File: src/rtl/cas_tx_sequencer.sv
// Cassette save-record sequencer: motor on, settle, leader tone, data, trailer, motor off.
// Owns the serial ULA control byte/strobe and the RTS tone gate.
module cas_tx_sequencer #(
  parameter int TICK_DIV     = 1024,
  parameter int MOTOR_SETTLE = 600,
  parameter int LEADER_LEN   = 6000,
  parameter int TRAILER_LEN  = 1200
) (
  input  logic       clk,
  input  logic       nRESET,
  input  logic       start,
  input  logic       abort,
  input  logic [2:0] baud_sel,
  input  logic       data_done,
  output logic [7:0] ctrl_data,
  output logic       ctrl_wr,
  output logic       rts_n,
  output logic       data_en,
  output logic       busy,
  output logic       done,
  output logic       aborted,
  output logic [2:0] state
);

  localparam int PW = (TICK_DIV > 2) ? $clog2(TICK_DIV) : 1;

  typedef enum logic [2:0] {
    S_IDLE, S_MOTOR_ON, S_SETTLE, S_LEADER, S_DATA, S_TRAILER, S_STOP, S_DONE
  } state_t;

  state_t        state_q, state_d;
  logic [PW-1:0] presc_q, presc_d;
  logic [15:0]   tcnt_q, tcnt_d;
  logic [7:0]    ctrl_q, ctrl_d;
  logic          aborted_q, aborted_d;

  logic          tick, last_tick, abort_stop;
  logic [15:0]   tlen;

  assign tick = (presc_q == PW'(TICK_DIV - 1));

  always_comb begin
    tlen = 16'd1;
    case (state_q)
      S_SETTLE:  tlen = 16'(MOTOR_SETTLE);
      S_LEADER:  tlen = 16'(LEADER_LEN);
      S_TRAILER: tlen = 16'(TRAILER_LEN);
      default:   tlen = 16'd1;
    endcase
  end

  assign last_tick = tick && (tcnt_q == tlen - 16'd1);

  always_comb begin
    state_d    = state_q;
    presc_d    = '0;
    tcnt_d     = '0;
    ctrl_d     = ctrl_q;
    aborted_d  = aborted_q;
    abort_stop = 1'b0;
    case (state_q)
      S_IDLE: begin
        if (start && !abort) begin
          ctrl_d    = {1'b1, 1'b0, baud_sel, baud_sel};
          aborted_d = 1'b0;
          state_d   = S_MOTOR_ON;
        end
      end
      S_MOTOR_ON: begin
        if (abort) abort_stop = 1'b1;
        else       state_d    = S_SETTLE;
      end
      S_SETTLE, S_LEADER, S_TRAILER: begin
        if (abort) begin
          abort_stop = 1'b1;
        end else if (last_tick) begin
          // counters left at zero so the next timed state starts clean
          case (state_q)
            S_SETTLE: state_d = S_LEADER;
            S_LEADER: state_d = S_DATA;
            default:  state_d = S_STOP;
          endcase
        end else begin
          presc_d = tick ? '0 : presc_q + PW'(1);
          tcnt_d  = tick ? tcnt_q + 16'd1 : tcnt_q;
        end
      end
      S_DATA: begin
        if (abort)          abort_stop = 1'b1;
        else if (data_done) state_d    = S_TRAILER;
      end
      S_STOP: begin
        if (abort) aborted_d = 1'b1;
        state_d = S_DONE;
      end
      default: begin
        if (abort) aborted_d = 1'b1;
        state_d = S_IDLE;
      end
    endcase
    if (abort_stop) begin
      state_d   = S_STOP;
      aborted_d = 1'b1;
    end
    // motor-off write keeps the baud fields, only bit 7 drops
    if (state_d == S_STOP && state_q != S_STOP) ctrl_d[7] = 1'b0;
  end

  always_ff @(posedge clk or negedge nRESET) begin
    if (!nRESET) begin
      state_q   <= S_IDLE;
      presc_q   <= '0;
      tcnt_q    <= '0;
      ctrl_q    <= 8'h00;
      aborted_q <= 1'b0;
    end else begin
      state_q   <= state_d;
      presc_q   <= presc_d;
      tcnt_q    <= tcnt_d;
      ctrl_q    <= ctrl_d;
      aborted_q <= aborted_d;
    end
  end

  assign ctrl_data = ctrl_q;
  assign ctrl_wr   = (state_q == S_MOTOR_ON) || (state_q == S_STOP);
  assign rts_n     = !((state_q == S_LEADER) || (state_q == S_DATA) || (state_q == S_TRAILER));
  assign data_en   = (state_q == S_DATA);
  assign busy      = (state_q != S_IDLE);
  assign done      = (state_q == S_DONE);
  assign aborted   = aborted_q;
  assign state     = state_q;

endmodule

File: config.mk
export PLATFORM = asap7
export DESIGN_NAME = cas_tx_sequencer
export DESIGN_NICKNAME = d
export VERILOG_FILES = /design/src/rtl/cas_tx_sequencer.sv
export SDC_FILE = /design/constraint.sdc
export NUM_CORES = 1
export LEC_CHECK = 0
export ABC_CLOCK_PERIOD_IN_PS = 860
export BUFFER_PORTS_ARGS = -buffer_cell BUFx2_ASAP7_75t_R
export CORE_MARGIN = 1
export CORE_UTILIZATION = 50
export CORNER = TC
export CTS_CLUSTER_SIZE = 24
export DETAILED_ROUTE_END_ITERATION = 12
export PLACE_DENSITY_LB_ADDON = 0.15
export SLEW_MARGIN = 20
export SYNTH_ARGS = -nofsm -noshare
export SYNTH_HDL_FRONTEND = slang
export SYNTH_SLANG_ARGS = --single-unit
File: constraint.sdc
# times in ps, capacitances in fF
create_clock -name clk -period 860 [get_ports clk]
set_input_delay 86 -clock clk [delete_from_list [all_inputs] [get_ports clk]]
set_output_delay 86 -clock clk [all_outputs]
set_load 1 [all_outputs]
File: asap7_excerpts/config.mk
# Some lines of asap7/config.mk
# The design's config.mk overrides what is set with ?=.
export DONT_USE_CELLS          = *x1p*_ASAP7* *xp*_ASAP7*
export DONT_USE_CELLS          += SDF* ICG*
export PLACE_DENSITY ?= 0.60
export MIN_ROUTING_LAYER       ?= M2
export MIN_CLK_ROUTING_LAYER   ?= M4
export MAX_ROUTING_LAYER       ?= M7
File: asap7_excerpts/tech.lef
# Some lines of asap7/lef/asap7_tech_1x_201209.lef
LAYER M1
  TYPE ROUTING ;
  DIRECTION VERTICAL ;
  PITCH 0.036 ;
  WIDTH 0.018 ;
END M1
LAYER M2
  TYPE ROUTING ;
  DIRECTION HORIZONTAL ;
  WIDTH 0.018 ;
  PITCH 0.045 0.036 ;
END M2
LAYER M3
  TYPE ROUTING ;
  DIRECTION VERTICAL ;
  PITCH 0.036 ;
  WIDTH 0.018 ;
END M3
LAYER M4
  TYPE ROUTING ;
  DIRECTION HORIZONTAL ;
  PITCH 0.048 ;
  WIDTH 0.024 ;
END M4
LAYER M5
  TYPE ROUTING ;
  DIRECTION VERTICAL ;
  PITCH 0.048 ;
  WIDTH 0.024 ;
END M5
LAYER M6
  TYPE ROUTING ;
  DIRECTION HORIZONTAL ;
  PITCH 0.064 ;
  WIDTH 0.032 ;
END M6
LAYER M7
  TYPE ROUTING ;
  DIRECTION VERTICAL ;
  PITCH 0.064 ;
  WIDTH 0.032 ;
  TYPE ROUTING ;
  DIRECTION VERTICAL ;
END M7
# Some lines of asap7/lef/asap7sc7p5t_28_R_1x_220121a.lef
SITE asap7sc7p5t
  CLASS CORE ;
  SIZE 0.054 BY 0.270 ;
END asap7sc7p5t
File: asap7_excerpts/setRC.tcl
# Some lines of asap7/setRC.tcl
# Resistance in kohm and capacitance in fF, per um of wire. Final timing uses extracted values instead.
set_layer_rc -layer M2 -resistance 4.62311E-02 -capacitance 1.84542E-01
set_layer_rc -layer M3 -resistance 3.63251E-02 -capacitance 1.53955E-01
set_layer_rc -layer M4 -resistance 2.03083E-02 -capacitance 1.89434E-01
set_layer_rc -layer M5 -resistance 1.93005E-02 -capacitance 1.71593E-01
set_layer_rc -layer M6 -resistance 1.18619E-02 -capacitance 1.76146E-01
set_layer_rc -layer M7 -resistance 1.25311E-02 -capacitance 1.47030E-01
set_wire_rc -signal -resistance 3.23151E-02 -capacitance 1.73323E-01
set_wire_rc -clock -resistance 5.13971E-02 -capacitance 1.44549E-01
File: asap7_excerpts/cells.lib
/* Excerpt of the cell library that the flow read, with its values unchanged. It holds, for a
   selection of cell families, the type with the most instances after synthesis of the first run.
   Some cells of the worst setup path after synthesis of the first run are included. Some of that
   path's arcs have their delay table, with only the index points near the path's slews and loads.
   Of an arc's conditions, only those that set its delay on the path are kept. All files have the
   units and conditions of the first. Other cells, attributes and tables are omitted. */
/* asap7/lib/NLDM/asap7sc7p5t_INVBUF_RVT_TT_nldm_220122.lib.gz */
library (asap7sc7p5t_INVBUF_RVT_TT_nldm_211120) {
  delay_model : table_lookup;
  capacitive_load_unit (1,ff);
  leakage_power_unit : "1pW";
  time_unit : "1ps";
  voltage_unit : "1V";
  nom_temperature : 25;
  nom_voltage : 0.7;
  operating_conditions (PVT_0P7V_25C) {
    process : 1;
    temperature : 25;
    voltage : 0.7;
  }
  lu_table_template (delay_template_7x7_x1) {
    variable_1 : input_net_transition;
    variable_2 : total_output_net_capacitance;
  }
  cell (BUFx6f_ASAP7_75t_R) {
    area : 0.1458;
    pin (Y) {
      direction : output;
      function : "A";
      max_capacitance : 184.32;
      timing () {
        related_pin : "A";
        timing_sense : positive_unate;
        timing_type : combinational;
        cell_fall (delay_template_7x7_x1) {
          index_1 ("5, 10, 20");
          index_2 ("2.88, 5.76, 11.52");
          values ( \
            "15.8558, 18.1043, 21.8641", \
            "17.6858, 19.9362, 23.7036", \
            "21.2604, 23.4789, 27.2467" \
          );
        }
      }
    }
    pin (A) {
      direction : input;
      capacitance : 1.20287;
      rise_capacitance : 1.20169;
      fall_capacitance : 1.20287;
    }
  }
}
/* asap7/lib/NLDM/asap7sc7p5t_OA_RVT_TT_nldm_211120.lib.gz */
library (asap7sc7p5t_OA_RVT_TT_nldm_211120) {
  lu_table_template (delay_template_7x7_x1) {
    variable_1 : input_net_transition;
    variable_2 : total_output_net_capacitance;
  }
  cell (OA211x2_ASAP7_75t_R) {
    area : 0.11664;
    pin (Y) {
      direction : output;
      function : "(A1 * B * C) + (A2 * B * C)";
      max_capacitance : 92.16;
      timing () {
        related_pin : "B";
        timing_sense : positive_unate;
        timing_type : combinational;
        when : "(A1 * A2 * C)";
        cell_fall (delay_template_7x7_x1) {
          index_1 ("10, 20, 40");
          index_2 ("1.44, 2.88, 5.76");
          values ( \
            "36.8354, 40.8781, 47.2683", \
            "40.1358, 44.159, 50.5925", \
            "47.7278, 51.6978, 58.1822" \
          );
        }
      }
    }
    pin (A1) {
      direction : input;
      capacitance : 0.488092;
      rise_capacitance : 0.483123;
      fall_capacitance : 0.488092;
    }
    pin (A2) {
      direction : input;
      capacitance : 0.516908;
      rise_capacitance : 0.516651;
      fall_capacitance : 0.516908;
    }
    pin (B) {
      direction : input;
      capacitance : 0.393812;
      rise_capacitance : 0.393812;
      fall_capacitance : 0.387549;
    }
    pin (C) {
      direction : input;
      capacitance : 0.404454;
      rise_capacitance : 0.404454;
      fall_capacitance : 0.395856;
    }
  }
}
/* asap7/lib/NLDM/asap7sc7p5t_SEQ_RVT_TT_nldm_220123.lib */
library (asap7sc7p5t_SEQ_RVT_TT_nldm_220123) {
  lu_table_template (delay_template_7x7) {
    variable_1 : input_net_transition;
    variable_2 : total_output_net_capacitance;
  }
  cell (DFFASRHQNx1_ASAP7_75t_R) {
    area : 0.37908;
    leakage_power () {
      value : 288.555;
    }
    pin (QN) {
      direction : output;
      function : "IQN";
      max_capacitance : 46.08;
      timing () {
        related_pin : "CLK";
        timing_sense : non_unate;
        timing_type : rising_edge;
        cell_fall (delay_template_7x7) {
          index_1 ("5, 10, 20");
          index_2 ("1.44, 2.88, 5.76");
          values ( \
            "58.133, 67.2161, 80.6453", \
            "59.8579, 68.9454, 82.3745", \
            "63.2169, 72.3062, 85.7377" \
          );
        }
      }
    }
    pin (CLK) {
      direction : input;
      capacitance : 0.462899;
      rise_capacitance : 0.462899;
      fall_capacitance : 0.461096;
    }
    pin (D) {
      direction : input;
      capacitance : 0.561679;
      rise_capacitance : 0.561679;
      fall_capacitance : 0.558755;
    }
    pin (RESETN) {
      direction : input;
      capacitance : 0.73979;
      rise_capacitance : 0.73979;
      fall_capacitance : 0.737324;
    }
    pin (SETN) {
      direction : input;
      capacitance : 1.07945;
      rise_capacitance : 1.07724;
      fall_capacitance : 1.07945;
    }
    ff (IQN,IQNN) {
      clear : "!SETN";
      clocked_on : "CLK";
      next_state : "!D";
      preset : "!RESETN";
    }
  }
}
/* asap7/lib/NLDM/asap7sc7p5t_SIMPLE_RVT_TT_nldm_211120.lib.gz */
library (asap7sc7p5t_SIMPLE_RVT_TT_nldm_211120) {
  lu_table_template (delay_template_7x7_x1) {
    variable_1 : input_net_transition;
    variable_2 : total_output_net_capacitance;
  }
  cell (AND2x2_ASAP7_75t_R) {
    area : 0.08748;
    pin (Y) {
      direction : output;
      function : "(A * B)";
      max_capacitance : 92.16;
      timing () {
        related_pin : "B";
        timing_sense : positive_unate;
        timing_type : combinational;
        cell_rise (delay_template_7x7_x1) {
          index_1 ("5, 10");
          index_2 ("1.44, 2.88");
          values ( \
            "19.3874, 22.9997", \
            "21.042, 24.6474" \
          );
        }
      }
    }
    pin (A) {
      direction : input;
      capacitance : 0.483326;
      rise_capacitance : 0.483326;
      fall_capacitance : 0.470103;
    }
    pin (B) {
      direction : input;
      capacitance : 0.526322;
      rise_capacitance : 0.526025;
      fall_capacitance : 0.526322;
    }
  }
  cell (AND3x1_ASAP7_75t_R) {
    area : 0.08748;
    leakage_power () {
      value : 100.76;
    }
    pin (Y) {
      direction : output;
      function : "(A * B * C)";
      max_capacitance : 46.08;
    }
    pin (A) {
      direction : input;
      capacitance : 0.589755;
      rise_capacitance : 0.589102;
      fall_capacitance : 0.589755;
    }
    pin (B) {
      direction : input;
      capacitance : 0.553015;
      rise_capacitance : 0.553015;
      fall_capacitance : 0.541101;
    }
    pin (C) {
      direction : input;
      capacitance : 0.55229;
      rise_capacitance : 0.55229;
      fall_capacitance : 0.539277;
    }
  }
  cell (NAND2x1_ASAP7_75t_R) {
    area : 0.08748;
    leakage_power () {
      value : 91.2355;
    }
    pin (Y) {
      direction : output;
      function : "(!A) + (!B)";
      max_capacitance : 46.08;
    }
    pin (A) {
      direction : input;
      capacitance : 0.990183;
      rise_capacitance : 0.990183;
      fall_capacitance : 0.953971;
    }
    pin (B) {
      direction : input;
      capacitance : 0.990331;
      rise_capacitance : 0.988843;
      fall_capacitance : 0.990331;
    }
  }
  cell (OR4x1_ASAP7_75t_R) {
    area : 0.10206;
    pin (Y) {
      direction : output;
      function : "(A) + (B) + (C) + (D)";
      max_capacitance : 46.08;
      timing () {
        related_pin : "B";
        timing_sense : positive_unate;
        timing_type : combinational;
        cell_fall (delay_template_7x7_x1) {
          index_1 ("10, 20");
          index_2 ("1.44, 2.88");
          values ( \
            "39.434, 46.0291", \
            "41.6042, 48.1986" \
          );
        }
      }
    }
    pin (A) {
      direction : input;
      capacitance : 0.596175;
      rise_capacitance : 0.596175;
      fall_capacitance : 0.592498;
    }
    pin (B) {
      direction : input;
      capacitance : 0.551855;
      rise_capacitance : 0.541074;
      fall_capacitance : 0.551855;
    }
    pin (C) {
      direction : input;
      capacitance : 0.547777;
      rise_capacitance : 0.537029;
      fall_capacitance : 0.547777;
    }
    pin (D) {
      direction : input;
      capacitance : 0.567232;
      rise_capacitance : 0.554792;
      fall_capacitance : 0.567232;
    }
  }
  cell (OR4x2_ASAP7_75t_R) {
    area : 0.11664;
    pin (Y) {
      direction : output;
      function : "(A) + (B) + (C) + (D)";
      max_capacitance : 92.16;
      timing () {
        related_pin : "A";
        timing_sense : positive_unate;
        timing_type : combinational;
        cell_fall (delay_template_7x7_x1) {
          index_1 ("40, 80");
          index_2 ("1.44, 2.88, 5.76, 11.52");
          values ( \
            "49.2472, 53.9506, 61.3299, 73.3455", \
            "59.99, 64.7534, 72.1486, 84.2366" \
          );
        }
      }
    }
    pin (A) {
      direction : input;
      capacitance : 0.594252;
      rise_capacitance : 0.594252;
      fall_capacitance : 0.593237;
    }
    pin (B) {
      direction : input;
      capacitance : 0.551577;
      rise_capacitance : 0.539858;
      fall_capacitance : 0.551577;
    }
    pin (C) {
      direction : input;
      capacitance : 0.548324;
      rise_capacitance : 0.536945;
      fall_capacitance : 0.548324;
    }
    pin (D) {
      direction : input;
      capacitance : 0.565738;
      rise_capacitance : 0.553435;
      fall_capacitance : 0.565738;
    }
  }
  cell (XOR2x2_ASAP7_75t_R) {
    area : 0.16038;
    pin (Y) {
      direction : output;
      function : "(A * !B) + (!A * B)";
      max_capacitance : 92.16;
      timing () {
        related_pin : "B";
        timing_sense : negative_unate;
        timing_type : combinational;
        when : "A";
        cell_rise (delay_template_7x7_x1) {
          index_1 ("5, 10, 20");
          index_2 ("1.44, 2.88");
          values ( \
            "32.5345, 36.3248", \
            "34.2749, 38.0655", \
            "37.7394, 41.5295" \
          );
        }
      }
    }
    pin (A) {
      direction : input;
      capacitance : 0.920837;
      rise_capacitance : 0.839147;
      fall_capacitance : 0.920837;
    }
    pin (B) {
      direction : input;
      capacitance : 0.972031;
      rise_capacitance : 0.972031;
      fall_capacitance : 0.964337;
    }
  }
}
## Word-level counts from Yosys, hierarchy flattened

Index checks and enable logic that the tools add are counted.

| storage, ports and cells | value |
|---|---|
| word-level logic and storage cells | 68 |
| register bits after elaboration | 37 |

| cells by class | value |
|---|---|
| reduce and logical (&&, ||, !) cells | 18 |
| muxes and demuxes | 27 |
| add/subtract/negate cells | 3 |
| eq/ne operators | 14 |

Operators with widths:

| kind | number |
|---|---|
| $mux W16 | 4 |
| $mux W10 | 4 |
| $pmux W13 S3 | 1 |
| $mux W3 | 7 |
| $add A16 B1 Y16 const B | 1 |
| $eq A16 B16 Y1 | 1 |
| $mux W8 | 2 |
| $sub A16 B1 Y16 const B | 1 |
| $eq A3 B3 Y1 const B | 5 |
| $pmux W3 S5 | 1 |
| $add A10 B1 Y10 const B | 1 |
| $eq A10 B10 Y1 const B | 1 |
| $eq A3 B2 Y1 const B | 2 |
| $mux W1 | 6 |
| $ne A3 B3 Y1 const B | 2 |
| $pmux W3 S2 | 1 |
| $reduce_bool A3 Y1 | 2 |
| $reduce_or A5 Y1 | 1 |
| $ne A4 B4 Y1 const B | 1 |
| $reduce_and A2 Y1 | 2 |
| $reduce_bool A2 Y1 | 2 |
| $eq A3 B1 Y1 const B | 1 |
| $logic_and A1 B1 Y1 | 3 |
| $logic_not A3 Y1 | 1 |
| other kinds (6) | 9 |

## Logic depth before layout (Yosys ltp)

Gate-level depths: netlist of the first run.

| depth | value |
|---|---|
| word-level depth | 13 |
| gate-level depth with buffers | 9 |
| gate-level depth less buffers | 7 |

## Worst setup path after synthesis of the first run

OpenSTA, ideal clock, no wires.

| path | value |
|---|---|
| kind | reg2reg |
| from | register presc_q[0] |
| to | register tcnt_q[15] |
| stages on the path, launching flop included | 9 |
| slack | 468.0 ps |
| buffers on the path | 1 |
| setup time | 18.8 ps |
| data arrival time | 373.2 ps |
| period minus slack after synthesis | 392.0 ps |
| path through | DFFASRHQNx1 OR4x2 OR4x1 OA211x2 OR4x1 BUFx6f OR4x1 XOR2x2 AND2x2 |

| on the way | value |
|---|---|
| word-level cells in the longest chain between the ends | 5 |
| elaborated cells between the ends (all ways) | 6 |

Ends and longest elaborated chain:

| what | line | text |
|---|---|---|
| start: declaration | 32 | `logic [PW-1:0] presc_q, presc_d;` |
| start signal: assignment | 118 | `presc_q <= presc_d;` |
| $eq A10 B10 Y1 (*) | 40 | `assign tick = (presc_q == PW'(TICK_DIV - 1));` |
| $logic_and A1 B1 Y1 | 52 | `assign last_tick = tick && (tcnt_q == tlen - 16'd1);` |
| $mux W16 | 76 | `end else if (last_tick) begin` |
| $mux W16 | 74 | `if (abort) begin` |
| $mux W16 | 61 | `case (state_q)` |
| end signal: assignment | 119 | `tcnt_q <= tcnt_d;` |
| end: declaration | 33 | `logic [15:0] tcnt_q, tcnt_d;` |

Mark *: on every way between the ends. The rest lies on a longest branch, timed or not.
A chain may end at the register's enable or synchronous reset.

## Worst setup path after layout of the first run

| path | value |
|---|---|
| from | register state_q[2] (netlist: state[2]) |
| to | register tcnt_q[15] |

| on the way | value |
|---|---|
| word-level cells in the longest chain between the ends | 8 |
| elaborated cells between the ends (all ways) | 12 |

Ends and longest elaborated chain:

| what | line | text |
|---|---|---|
| start: declaration | 31 | `state_t state_q, state_d;` |
| start signal: assignment | 117 | `state_q <= state_d;` |
| $eq A3 B3 Y1 / $eq A3 B2 Y1 (equally long branches) | 44, 61 |  |
| $pmux W13 S3 | 44 | `case (state_q)` |
| $sub A16 B1 Y16 | 52 |  |
| $eq A16 B16 Y1 | 52 |  |
| $logic_and A1 B1 Y1 | 52 |  |
| $mux W16 | 76 |  |
| $mux W16 | 74 |  |
| $mux W16 | 61 |  |

Parallel ways exist; a longest one is shown, timed or not.

## Cells and area after synthesis of the first run, for the excerpt's cell types

Cells by type:

| cell type | number | total area (µm²) |
|---|---|---|
| DFFASRHQNx1 | 34 | 12.889 |
| AND3x1 | 23 | 2.012 |
| NAND2x1 | 17 | 1.487 |
| AND2x2 | 14 | 1.225 |
| OR4x1 | 9 | 0.919 |
| XOR2x2 | 6 | 0.962 |
| OA211x2 | 4 | 0.467 |
| OR4x2 | 2 | 0.233 |
| BUFx6f | 1 | 0.146 |
| other types (23) | 104 | 9.652 |
| all cells | 214 | 29.991 |

## Worst setup path after synthesis of the first run, arc by arc

OpenSTA, ideal clock, no wires.

| start of the path | value |
|---|---|
| kind | reg2reg |
| launch clock arrival | 0.0 ps |

Arcs:

| cell type | pins | edges | input slew (ps) | output load (fF) | arc delay (ps) | arrival at the output (ps) |
|---|---|---|---|---|---|---|
| DFFASRHQNx1 | CLK -> QN | rise -> fall | 0.0 | 3.67 | 69.2 | 69.2 |
| OR4x2 | A -> Y | fall -> fall | 43.2 | 4.67 | 59.4 | 128.6 |
| OR4x1 | C -> Y | fall -> fall | 28.9 | 1.34 | 44.3 | 172.8 |
| OA211x2 | B -> Y | fall -> fall | 18.7 | 2.24 | 42.0 | 214.8 |
| OR4x1 | C -> Y | fall -> fall | 18.3 | 1.20 | 41.4 | 256.2 |
| BUFx6f | A -> Y | fall -> fall | 17.8 | 6.23 | 23.0 | 279.3 |
| OR4x1 | B -> Y | fall -> fall | 11.9 | 1.51 | 40.1 | 319.4 |
| XOR2x2 | B -> Y | fall -> rise | 19.8 | 0.53 | 35.3 | 354.7 |
| AND2x2 | B -> Y | rise -> rise | 9.1 | 0.56 | 18.5 | 373.2 |

| end of the path | value |
|---|---|
| data arrival time | 373.2 ps |
| required time | 841.2 ps |
| slack | 468.0 ps |

==> flow_results.org, run 1 <==
** Status
- Status :: finished, final reports clean

** Placed design
- Summed over all nets, the half-perimeter wirelength after detailed placement is between 300 and 400 um.
- Timing analysis after detailed placement gives a worst setup slack of 404 ps.
- Input and output buffers added on the ports amount to 23.
- Final weighted congestion in routability-driven placement :: 0.559
- In this run the cell area measured after placement is 33.7 um^2.
- Number of cells after detailed placement :: 313

** STA
- Worst Clk Skew :: 3.94 ps
- Final setup violation count :: 0
- Across all hold checks on the routed design, the worst slack comes to 52.2 ps.
- Final cycle utilization of the critical path :: a little over half
- Timing would allow up to 2160 MHz.
- The final hold violation count is 0.
- In the final timing run, aggregate negative setup slack is 0 ps.
- Clock period minus worst slack :: 464 ps
- Tightest Pin Transition :: 151 ps
- Measured against its own limit, the worst slew margin works out to around 53%.
- Final-report max-slew violation count :: 0
- Across all setup checks in the final design, the least slack found is 396 ps.
- RSZ-0062 raised after global routing :: false

** Layout
- Final std cells w/o fill :: 319
- Final nets :: 272
- Area growth, synth to finish :: 14.2%
- Share of the core filled with cells :: about three fifths
- Across the whole layout, storage elements account for 12.9 um^2.
- Commonest cells after routing, fill and taps aside :: 34 x DFFASRHQNx1_ASAP7_75t_R, 34 x TIEHIx1_ASAP7_75t_R, 28 x BUFx2_ASAP7_75t_R, 23 x AND3x1_ASAP7_75t_R, 17 x NAND2x1_ASAP7_75t_R
- Number of antenna cells inserted :: 0
- Share of post-route cells with drive strength above 1 :: around a quarter
- The multi-input combinational cells in the finished layout cover a total of 15.4 um^2.
- Counting the fill cells in the layout gives 341.
- Final design instance area without fill :: 34.2 um^2

** GRT
- Pin count of the biggest net entering global routing :: 35
- Global routing used 6.90% of the available tracks.
- Via count of the first global-routing pass :: between 1500 and 2000
- After global routing the overflow that remains totals 0.
- Wire length of the first global-routing pass :: 873 um

** Worst setup path
- STA puts the critical path data required time at 893 ps.
- Crit path launch type :: flip-flop
- Arrival time at the worst endpoint :: 497 ps
- The critical path is of the reg2reg type.
- STA classifies the critical path endpoint as a flip-flop.
- Of all nets on the critical path, the largest fanout is 18.

** Run
- Reported max-cap violation count :: 0

** Clock tree
- After clock tree synthesis, the setup repair step added 0 buffers.
- Clock latency reported for the late side of the worst-skew pair :: 50 ps
- TritonCTS built the clock tree.
- Post-CTS resize count :: 0
- The cell sitting at the root of the clock tree is a BUFx2_ASAP7_75t_R.
- Clock-pin slew was measured on the worst setup and hold paths at roughly 29 ps.
- Hold repair after CTS inserted 0 buffers.
- CTS H-tree depth :: 2
- In this run the deepest clock path goes through 2 buffers.
- CTS Sinks :: 34
- Inserted Clock Buffers :: 5

** Yosys
- After synthesis, the cell types taking the most area are DFFASRHQNx1_ASAP7_75t_R 43%, AND3x1_ASAP7_75t_R 6.7%, NAND2x1_ASAP7_75t_R 5.0%, AND2x2_ASAP7_75t_R 4.1%, AO21x1_ASAP7_75t_R 3.5%.
- Largest area contributor in the synthesized netlist :: DFFASRHQNx1_ASAP7_75t_R
- Post-synthesis cell area :: 30.0 um^2
- Mean Syn Cell Area :: 0.140 um^2
- Post-synthesis async set-or-reset flop share :: 100%
- For this run, the leading register cell type out of synthesis is DFFASRHQNx1_ASAP7_75t_R.
- In this run, distinct cell masters in the synthesized netlist total 32.
- Area share of the leading cell type in the synthesized netlist :: 43.0%
- Synthesis produced a netlist whose cell count is between 200 and 250.
- In this run, synthesis produced a sequential element count of 34.
- Sequential elements use 43.0% of the synthesized area.
- Total of warnings raised by yosys :: 1

** Routing
- Routed wirelength normalized by instance count :: 1.64 um
- Across all layers, the routed design uses 2143 vias.
- DR iter-0 viols :: 33
- DRC Markers :: 0
- Pre-Repair DR Iteration Count :: 2
- Via-per-instance ratio :: roughly 6.7
- Once detail routing completed, the nets flagged for antenna violations numbered 0.
- Summed over all layers, the routed wires come to 524 um.

** Floorplanning
- Top-level port count :: 25
- The die is just under 10 um wide.
- Row generation in the floorplan step produced 28 rows.
- The total area inside the core boundary comes to 58.0 um^2.
- Starting Density :: 51.7%
- The die covers 94.9 um^2.
- The die is 9.74 um tall.

** Pwr
- Sum of internal, switching and leakage power :: between 150 and 200 uW
- Maximum resistive drop on vdd :: 0.930 mV
- Total power per unit cell area :: between 4000 and 5000 mW/mm^2
- The analysis attributes to cell leakage a power of 22.9 nW.

** Worst hold path
- The path class of the tightest hold or removal check is in2reg.
[metal layers]
| layer | GRT usage (%) | wire length (um) | vias to the layer above |
|---|---|---|---|
| M1 | - | - | 810 |
| M2 | 15.7 | 210 | 1201 |
| M3 | 13.9 | 265 | 116 |
| M4 | 1.94 | 35 | 16 |
| M5 | 2.02 | 12 | 0 |
| M6 | 0 | 0 | 0 |
| M7 | 0 | 0 | - |
[flip-flops by register name, indices dropped and copies added (netlist names)]
signal	cells
presc_q	10
aborted	1
state	3
tcnt_q	16
ctrl_data	4
[where the power goes]
group	switching (mW)	internal [mW]	leakage (nW)	total [mW]
clock	0.0141	0.00985	0.580	0.0240
sequential	0.0123	0.0392	5.09	0.0515
combinational	0.0401	0.0387	17.3	0.0788
total	0.0665	0.0877	22.9	0.154
[cell type report]
type                            count  area share, %
Sequential cell                    34           37.6
Clock buffer                        6           1.58
Timing Repair Buffer               23           4.90
Inverter                           14           1.83
Multi-Input combinational cell    151           44.8
Tap cell                           56           4.77
Tie cell                           35           4.47
[cells in the mapped netlist, drive strengths merged (2+ instances only)]
cell type and number:
DFFASRHQN 34, AND3 24, NAND2 17, AND2 14, INV 14, BUF 13, AO21 12, OR3 12
OR4 11, AOI21 8, NOR2 8, OAI21 8, OA21 6, XOR2 6, OR2 5, AND4 4
OA211 4, AO32 3, AOI221 2, OR5 2, XNOR2 2
[critical path: stages, from the launching register on]
cell and delay [ps]:
DFFASRHQNx1_ASAP7_75t_R 123, INVx1_ASAP7_75t_R 69, AND3x1_ASAP7_75t_R 39, OA211x2_ASAP7_75t_R 40, OR4x1_ASAP7_75t_R 67, OR4x1_ASAP7_75t_R 52
XOR2x2_ASAP7_75t_R 36, AND2x2_ASAP7_75t_R 19
[final timing paths]
| kind | start | end | slack, ps | cells after the start |
|---|---|---|---|---|
| max in group asynchronous | nRESET | presc_q[5]$_DFF_PN0_ | 769 | 1 |
| max | state[2]$_DFF_PN0_ | tcnt_q[15]$_DFFE_PN0P_ | 396 | 7 |
| min reg2reg | aborted$_DFFE_PN0P_ | aborted$_DFFE_PN0P_ | 59 | 1 |
| min in group asynchronous | nRESET | state[0]$_DFF_PN0_ | 57 | 1 |
| max reg2reg | state[2]$_DFF_PN0_ | tcnt_q[15]$_DFFE_PN0P_ | 396 | 7 |
| min | baud_sel[0] | ctrl_data[3]$_DFFE_PN0P_ | 52 | 2 |
[logic make-up (layout without fill, tap and decap cells)]
group | count (synthesis) | count (layout) | synth area share (%)
XOR/XNOR | 8 | 8 | 4.28
buffers and inverters | 27 | 43 | 5.54
AO/OA/AOI/OAI | 44 | 44 | 16.4
flip-flops | 34 | 34 | 43.0
other | 2 | 35 | 0.292
AND/OR/NAND/NOR | 99 | 99 | 30.5
Power figures use the tool's default switching activity.
==> run 2, diff against run 1 <==
Settings changed: ABC_CLOCK_PERIOD_IN_PS 860 to 415.
Clock period 860 ps to 415 ps, I/O delays scaled along.
==> flow_results.org, run 2 (synthesis gave the netlist of run 1 again) <==
** Status
- Status :: finished, final reports clean

** Worst setup path
- The critical path is of the reg2reg type.
- The worst-path maximum fanout is 10 (-8).
- Among all stages on the critical path, the largest delay is contributed by DFFASRHQNx1_ASAP7_75t_R.
- Type of destination of the critical path :: flip-flop
- Buffers plus inverters on the worst setup path :: 0 (-1)
- By instance count, the cell type seen most on the critical path is OR4x1_ASAP7_75t_R.
- Crit-path max cell delay :: 74 ps (-49 ps)
- The required time at the worst-slack endpoint is 451 ps (-443 ps).
- Crit path launch type :: flip-flop
- On the critical path the largest part of the delay comes from simple AND/OR/NAND/NOR gates.
- The critical path goes through OR4x2 > OR4x1 > OA211x2 > OR4x1 > OR4x1 > XOR2x2 > AND2x2.
- The data arrival at the endpoint of the critical path is 433 ps (-64 ps).

** Layout
- From synthesis to final layout, the design area changed by 18.6%.
- The number of flip-flops under the largest register name was 16 (unchanged).
- The number of nets at the end of the flow was 284 (+4.4%).
- Number of antenna cells inserted :: 0 (unchanged)
- The register with the most flip-flops in the final layout is tcnt_q.
- In the layout the commonest cells are 34 x DFFASRHQNx1_ASAP7_75t_R, 34 x TIEHIx1_ASAP7_75t_R, 30 x BUFx2_ASAP7_75t_R, 23 x AND3x1_ASAP7_75t_R, 17 x NAND2x1_ASAP7_75t_R.
- The design area is 35.6 um^2 (+3.8%).
- Share of post-route cells with drive strength above 1 :: 30.3% (+3.7 points)

** Routing
- Antenna viol nets, final :: 0 (unchanged)
- DR vias :: 2166 (+1.1%)
- The number of detailed-routing iterations run before antenna repair came to 2 (unchanged).
- M2 Routed Length :: 210 um (unchanged)
- Via-per-instance ratio :: 6.50 (-3.2%)
- DRC Markers :: 0 (unchanged)
- The total detailed-routing wirelength was 530 um (+1.1%).
- Top metal layer carrying routed signals :: M5
- Detail Route M3 WL :: 265 um (unchanged)
- The initial detailed-routing violation count is 65 (+97%).
- The M4 layer wire length in the routed design came to 39 um (+11%).
- Routed wirelength normalized by instance count :: 1.59 um (-3.1%)

** STA
- Final cycle utilization of the critical path :: 95.9% (+42 points)
- The post-route clock skew was 5.05 ps (+1.12 ps).
- RSZ-0062 raised after global routing :: false
- The final hold violation count is 0 (unchanged).
- Rel. slew slack :: 52.3% (-0.69 points)
- The sum of negative setup slack is 0 ps (unchanged).
- Final setup violation count :: 0 (unchanged)
- Tightest Pin Transition :: 153 ps (+2.20 ps)
- Final-report max-slew violation count :: 0 (unchanged)
- The highest attainable clock frequency came to 2510 MHz (+17%).
- Clock period minus worst slack :: 398 ps (-66.0 ps)

** Pwr
- Sum of internal, switching and leakage power :: 350 uW (+130%)
- The total power divided by cell area is 9850 mW/mm^2 (+120%).
- The static power due to leakage was 25.0 nW (+8.9%).
- The maximum resistive drop on vdd came to 2.10 mV (+130%).

** GRT
- Pin count of the biggest net entering global routing :: 35 (unchanged)
- Wire length of the first global-routing pass :: 868 um (-0.57%)
- The via count of the first global-routing pass is 1903 (-3.0%).
- The aggregate global routing overflow is 0 (unchanged).
- The total routing usage reported by global routing was 6.89% (-0.0075 points).

** Floorplanning
- The chip width came to 9.74 um (unchanged).
- Floorplan die area :: 94.9 um^2 (unchanged)
- Area of the core :: 58.0 um^2 (unchanged)
- The starting utilization of the core area is 51.7% (unchanged).
- Die Span Y :: 9.74 um (unchanged)
- The placement row count is 28 (unchanged).
- Top-level port count :: 25 (unchanged)

** Clock tree
- The number of clock sinks came to 34 (unchanged).
- The clock-pin slew reported for the worst setup and hold paths after clock tree synthesis was 32 ps (+3 ps).
- Worst-case clock buffer depth :: 2 (unchanged)
- The level count of the clock H-tree is 2 (unchanged).
- Clock root buffer master :: BUFx2_ASAP7_75t_R
- The number of buffers added for setup after CTS came to 0 (unchanged).
- Post-CTS resize count :: 0 (unchanged)
- Clock latency reported for the late side of the worst-skew pair :: 51 ps (+2 ps)
- The number of buffers created by CTS came to 5 (unchanged).
- The number of buffers inserted by hold repair at cts is 0 (unchanged).
- TritonCTS built the clock tree.

** Worst hold path
- The path class of the tightest hold or removal check is in2reg.

** Run
- The number of maximum-capacitance constraint violations came to 0 (unchanged).

** Placed design
- The post-placement cell area was 34.7 um^2 (+2.9%).
- Dpl hpwl :: 394 um (+2.4%)
- Final weighted congestion in routability-driven placement :: 0.546 (-2.3%)
- The number of buffers inserted by port buffering is 23 (unchanged).
==> run 2: cell count changes in the layout (fill, tap and decap cells not counted), sizes merged <==
cell  before  now
BUF       29   43
==> run 2: metal layers <==
metal	track usage (%)	up-vias
M1	-	836
M7	0	-
M2	16.1	1197
M5	2.07	0
M4	1.98	18
M6	0	0
M3	13.4	115
==> run 2: area by class of cell <==
cell class | instances | area, um^2
tie cells | 35 | 1.53
clock buffers | 8 | 0.816
flip-flops and latches | 34 | 12.9
well taps | 56 | 1.63
multi-input cells | 151 | 15.4
fillers | 349 | 22.4
inverters | 14 | 0.627
repair buffers | 35 | 2.71
==> run 2: path summary, 6_finish.rpt <==
kind | startpoint | end | slack, ps | depth (start not counted)
max | presc_q[2]$_DFF_PN0_ | tcnt_q[15]$_DFFE_PN0P_ | 17 | 7
min | baud_sel[2] | ctrl_data[2]$_DFFE_PN0P_ | 6 | 2
max reg2reg | presc_q[2]$_DFF_PN0_ | tcnt_q[15]$_DFFE_PN0P_ | 17 | 7
min reg2reg | aborted$_DFFE_PN0P_ | aborted$_DFFE_PN0P_ | 57 | 1
max in group asynchronous | nRESET | presc_q[4]$_DFF_PN0_ | 369 | 1
min in group asynchronous | nRESET | state[0]$_DFF_PN0_ | 11 | 1
==> run 2: power by group <==
part	total (mW)	internal, mW	switching (mW)
logic	0.195	0.0925	0.103
clock network	0.0643	0.0327	0.0317
registers	0.0906	0.0811	0.00944
total	0.350	0.206	0.144
==> run 2: stage by stage <==
step	hold WS [ps]	util [%]	worst slack [ps]	instances
6_report	6.21	61.3	17.2	333
2_1_floorplan	20.3	-	23.0	247
3_5_place_dp	59.0	59.8	22.5	324
4_1_cts	3.44	61.2	17.9	332
3_3_place_gp	58.1	59.8	24.8	324
5_1_grt	0.590	61.3	5.23	333
==> run 3, diff against run 2 <==
Settings changed: ABC_CLOCK_PERIOD_IN_PS 415 to 352.
Clock period 415 ps to 352 ps, I/O delays scaled along.
==> flow_results.org, run 3 (synthesis gave the netlist of run 1 again) <==
** STA
- The setup-violating endpoint count in the final report came to 10 (+10).
- Clock period minus worst slack :: 368 ps (-30.0 ps)
- RSZ-0062 raised after global routing :: true
- Final-report max-slew violation count :: 0 (unchanged)
- Max Fclk :: 2720 MHz (+8.2%)
- Tightest Pin Transition :: 146 ps (-6.36 ps)
- Final cycle utilization of the critical path :: 104% (+8.6 points)
- Final hold violation count :: 0 (unchanged)
- Rel. slew slack :: 54.3% (+2.0 points)
- The smallest setup slack after layout is -15.8 ps (-33.0 ps).
- Worst Clk Skew :: 5.21 ps (+0.159 ps)

** Run
- The number of maximum-capacitance constraint violations is 0 (unchanged).

** Layout
- Biggest register :: tcnt_q
- From synthesis to final layout, the design area changed by 25.5%.
- The number of nets at the end of the flow is 309 (+8.8%).
- Commonest cells after routing, fill and taps aside :: 34 x DFFASRHQNx1_ASAP7_75t_R, 34 x TIEHIx1_ASAP7_75t_R, 31 x BUFx2_ASAP7_75t_R, 31 x BUFx3_ASAP7_75t_R, 23 x AND3x1_ASAP7_75t_R
- Share of post-route cells with drive strength above 1 :: 36.1% (+5.8 points)
- The post-route non-filler standard cell count is 358 (+7.5%).
- Flip-flop count of the largest register after layout :: 16 (unchanged)
- The number of antenna diodes came to 0 (unchanged).
- The design area came to 37.6 um^2 (+5.8%).

** Clock tree
- CTS H-tree depth :: 2 (unchanged)
- The number of buffers created by CTS was 5 (unchanged).
- The maximum clock path buffer count is 2 (unchanged).
- The root buffer cell chosen for the clock tree is BUFx2_ASAP7_75t_R.
- TritonCTS built the clock tree.
- Clock latency reported for the late side of the worst-skew pair :: 53 ps (+2 ps)
- CTS Sinks :: 34 (unchanged)
- The clock-pin slew reported for the worst setup and hold paths after clock tree synthesis was 36 ps (+3 ps).

** Floorplanning
- Top-level port count :: 25 (unchanged)
- Die width :: 9.74 um (unchanged)
- Floorplan die area :: 94.9 um^2 (unchanged)
- The height of the chip came to 9.74 um (unchanged).
- The starting utilization of the core area is 51.7% (unchanged).
- Area of the core :: 58.0 um^2 (unchanged)
- Site Rows :: 28 (unchanged)

** Routing
- Pre-Repair DR Iteration Count :: 3 (+1)
- DR iter-0 viols :: 61 (-6.2%)
- The length of routed wiring on M2 was 230 um (+9.5%).
- The wire length on M3 was 266 um (+0.38%).
- The via count is 2278 (+5.2%).
- DRC Markers :: 0 (unchanged)
- Routed wirelength normalized by instance count :: 1.55 um (-2.8%)
- Total length of routed M4 wires :: 44 um (+13%)
- The number of vias per cell came to 6.36 (-2.2%).
- The residual antenna-violating net count after detailed routing was 0 (unchanged).
- Total wire length after detailed routing :: 554 um (+4.5%)

** GRT
- The total routing usage reported by global routing came to 7.25% (+0.35 points).
- The largest net degree at the start of global routing is 35 (unchanged).
- Wire length of the first global-routing pass :: 900 um (+3.7%)
- Via count of the first global-routing pass :: 2030 (+6.7%)
- The aggregate global routing overflow is 0 (unchanged).

** Worst setup path
- The highest cell delay on the worst timing path is 67 ps (-7 ps).
- The critical path is of the reg2reg type.
- The data arrival at the endpoint of the critical path was 405 ps (-28 ps).
- The required time at the worst-slack endpoint is 389 ps (-61 ps).
- Worst R2R Start :: presc_q[0]$_DFF_PN0_
- Traced cell by cell, the critical path runs through OR4x2 > OR4x1 > OA211x2 > OR4x2 > OR4x1 > XOR2x2 > AND2x2.
- Type of destination of the critical path :: flip-flop
- Among all stages on the critical path, the largest delay is contributed by DFFASRHQNx1_ASAP7_75t_R.
- The worst-path maximum fanout came to 5 (-5).
- Crit path launch type :: flip-flop
- Tracing the worst setup path back leads to its startpoint at presc_q[0]$_DFF_PN0_.

** Placed design
- The cell count after placement was 340 (+4.9%).
- Quantity of I/O buffers inserted on ports :: 23 (unchanged)
- Post-Place Cell Area :: 36.1 um^2 (+4.2%)
- Minimum setup slack after placement :: -28.7 ps (-51.1 ps)
- The final estimated routing congestion in global placement came to 0.530 (-3.0%).
- The post-detailed-placement half-perimeter wirelength came to 401 um (+1.9%).

** Pwr
- Total power per unit cell area :: 11000 mW/mm^2 (+11%)
- The net switching fraction of the power came to 43.1% (+1.9 points).
- Internal cell power :: 235 uW (+14%)
- The net switching component of the power came to 178 uW (+23%).
- The static power due to leakage came to 29.1 nW (+17%).
- The maximum resistive drop on vdd was 2.46 mV (+17%).
- Clock network fraction of total power :: 14.7% (-3.7 points)
- Combinational Power Share :: 59.5% (+3.7 points)
- The relative contribution of sequential cells to total power was 25.8% (about the same).

** Status
- Violated checks :: setup timing
- The run finished, with violations left.

** Worst hold path
- Worst min path class :: in2async
[run 3: cell count changes in the layout (fill, tap and decap cells not counted), sizes merged]
cell	previous run	this run
OR4	11	12
INV	14	17
BUF	43	64
[run 3: final timing paths]
path                       slack (ps)  cells after the start                        to
min                                 2                      1    tcnt_q[13]$_DFFE_PN0P_
max                               -16                      7    tcnt_q[15]$_DFFE_PN0P_
max in group asynchronous         317                      1      presc_q[0]$_DFF_PN0_
min in group clk                   13                      3  ctrl_data[4]$_DFFE_PN0P_
max reg2reg                       -16                      7    tcnt_q[15]$_DFFE_PN0P_
min reg2reg                        57                      1       aborted$_DFFE_PN0P_
[run 3: power by group through the flow]
stage          combinational [mW]  clock, mW  sequential [mW]
5_1_grt                     0.258     0.0644            0.108
3_3_place_gp                0.238          0            0.109
2_1_floorplan               0.178          0            0.109
6_report                    0.245     0.0606            0.106
4_1_cts                     0.243     0.0621            0.107
3_5_place_dp                0.239          0            0.110
[run 3: through the flow]
stage	hold WS [ps]	TNS [ps]	power, mW	utilization, %
floorplan	14.0	-235	0.287	-
global placement	58.0	-94.1	0.348	62.3
detailed placement	59.0	-149	0.349	62.3
CTS	3.38	-136	0.412	64.3
global route	2.37	-189	0.430	64.9
finish	1.54	-98.8	0.412	64.9
[run 3: cell type report]
type                            count  area [um^2]
Sequential cell                    34         12.9
Clock buffer                        5        0.365
Tie cell                           35         1.53
Tap cell                           56         1.63
Multi-Input combinational cell    152         15.5
Clock inverter                      3        0.248
Inverter                           14        0.627
Timing Repair Buffer               59         4.87
Fill cell                         325         20.3
[run 3: timing repair]
item | 4_1_cts | 5_1_grt
gates resized for setup | 1 | 1
cloned | 1 | 0
setup buffers | 2 | 4
endpoints found under the hold margin | 3 | 0
pin swaps | 7 | 7
endpoints found under the setup margin | 10 | 14
hold buffers | 3 | 0
[run 3: critical path: cells and delay by family (launching register included)]
family | cells | cell delay, ps
AOI/OAI and AO/OA | 1 | 40
DFF | 1 | 67
and+or+nand+nor | 5 | 210
xor gates and xnor gates | 1 | 35
[run 3: per-layer routing]
layer | global-route usage [%] | vias up | share of wire (%)
M6 | 0 | 0 | 0
M5 | 2.15 | 0 | 2.3
M4 | 1.69 | 16 | 7.9
M3 | 13.7 | 123 | 48
M1 | - | 889 | -
M7 | 0 | - | 0
M2 | 17.8 | 1250 | 42
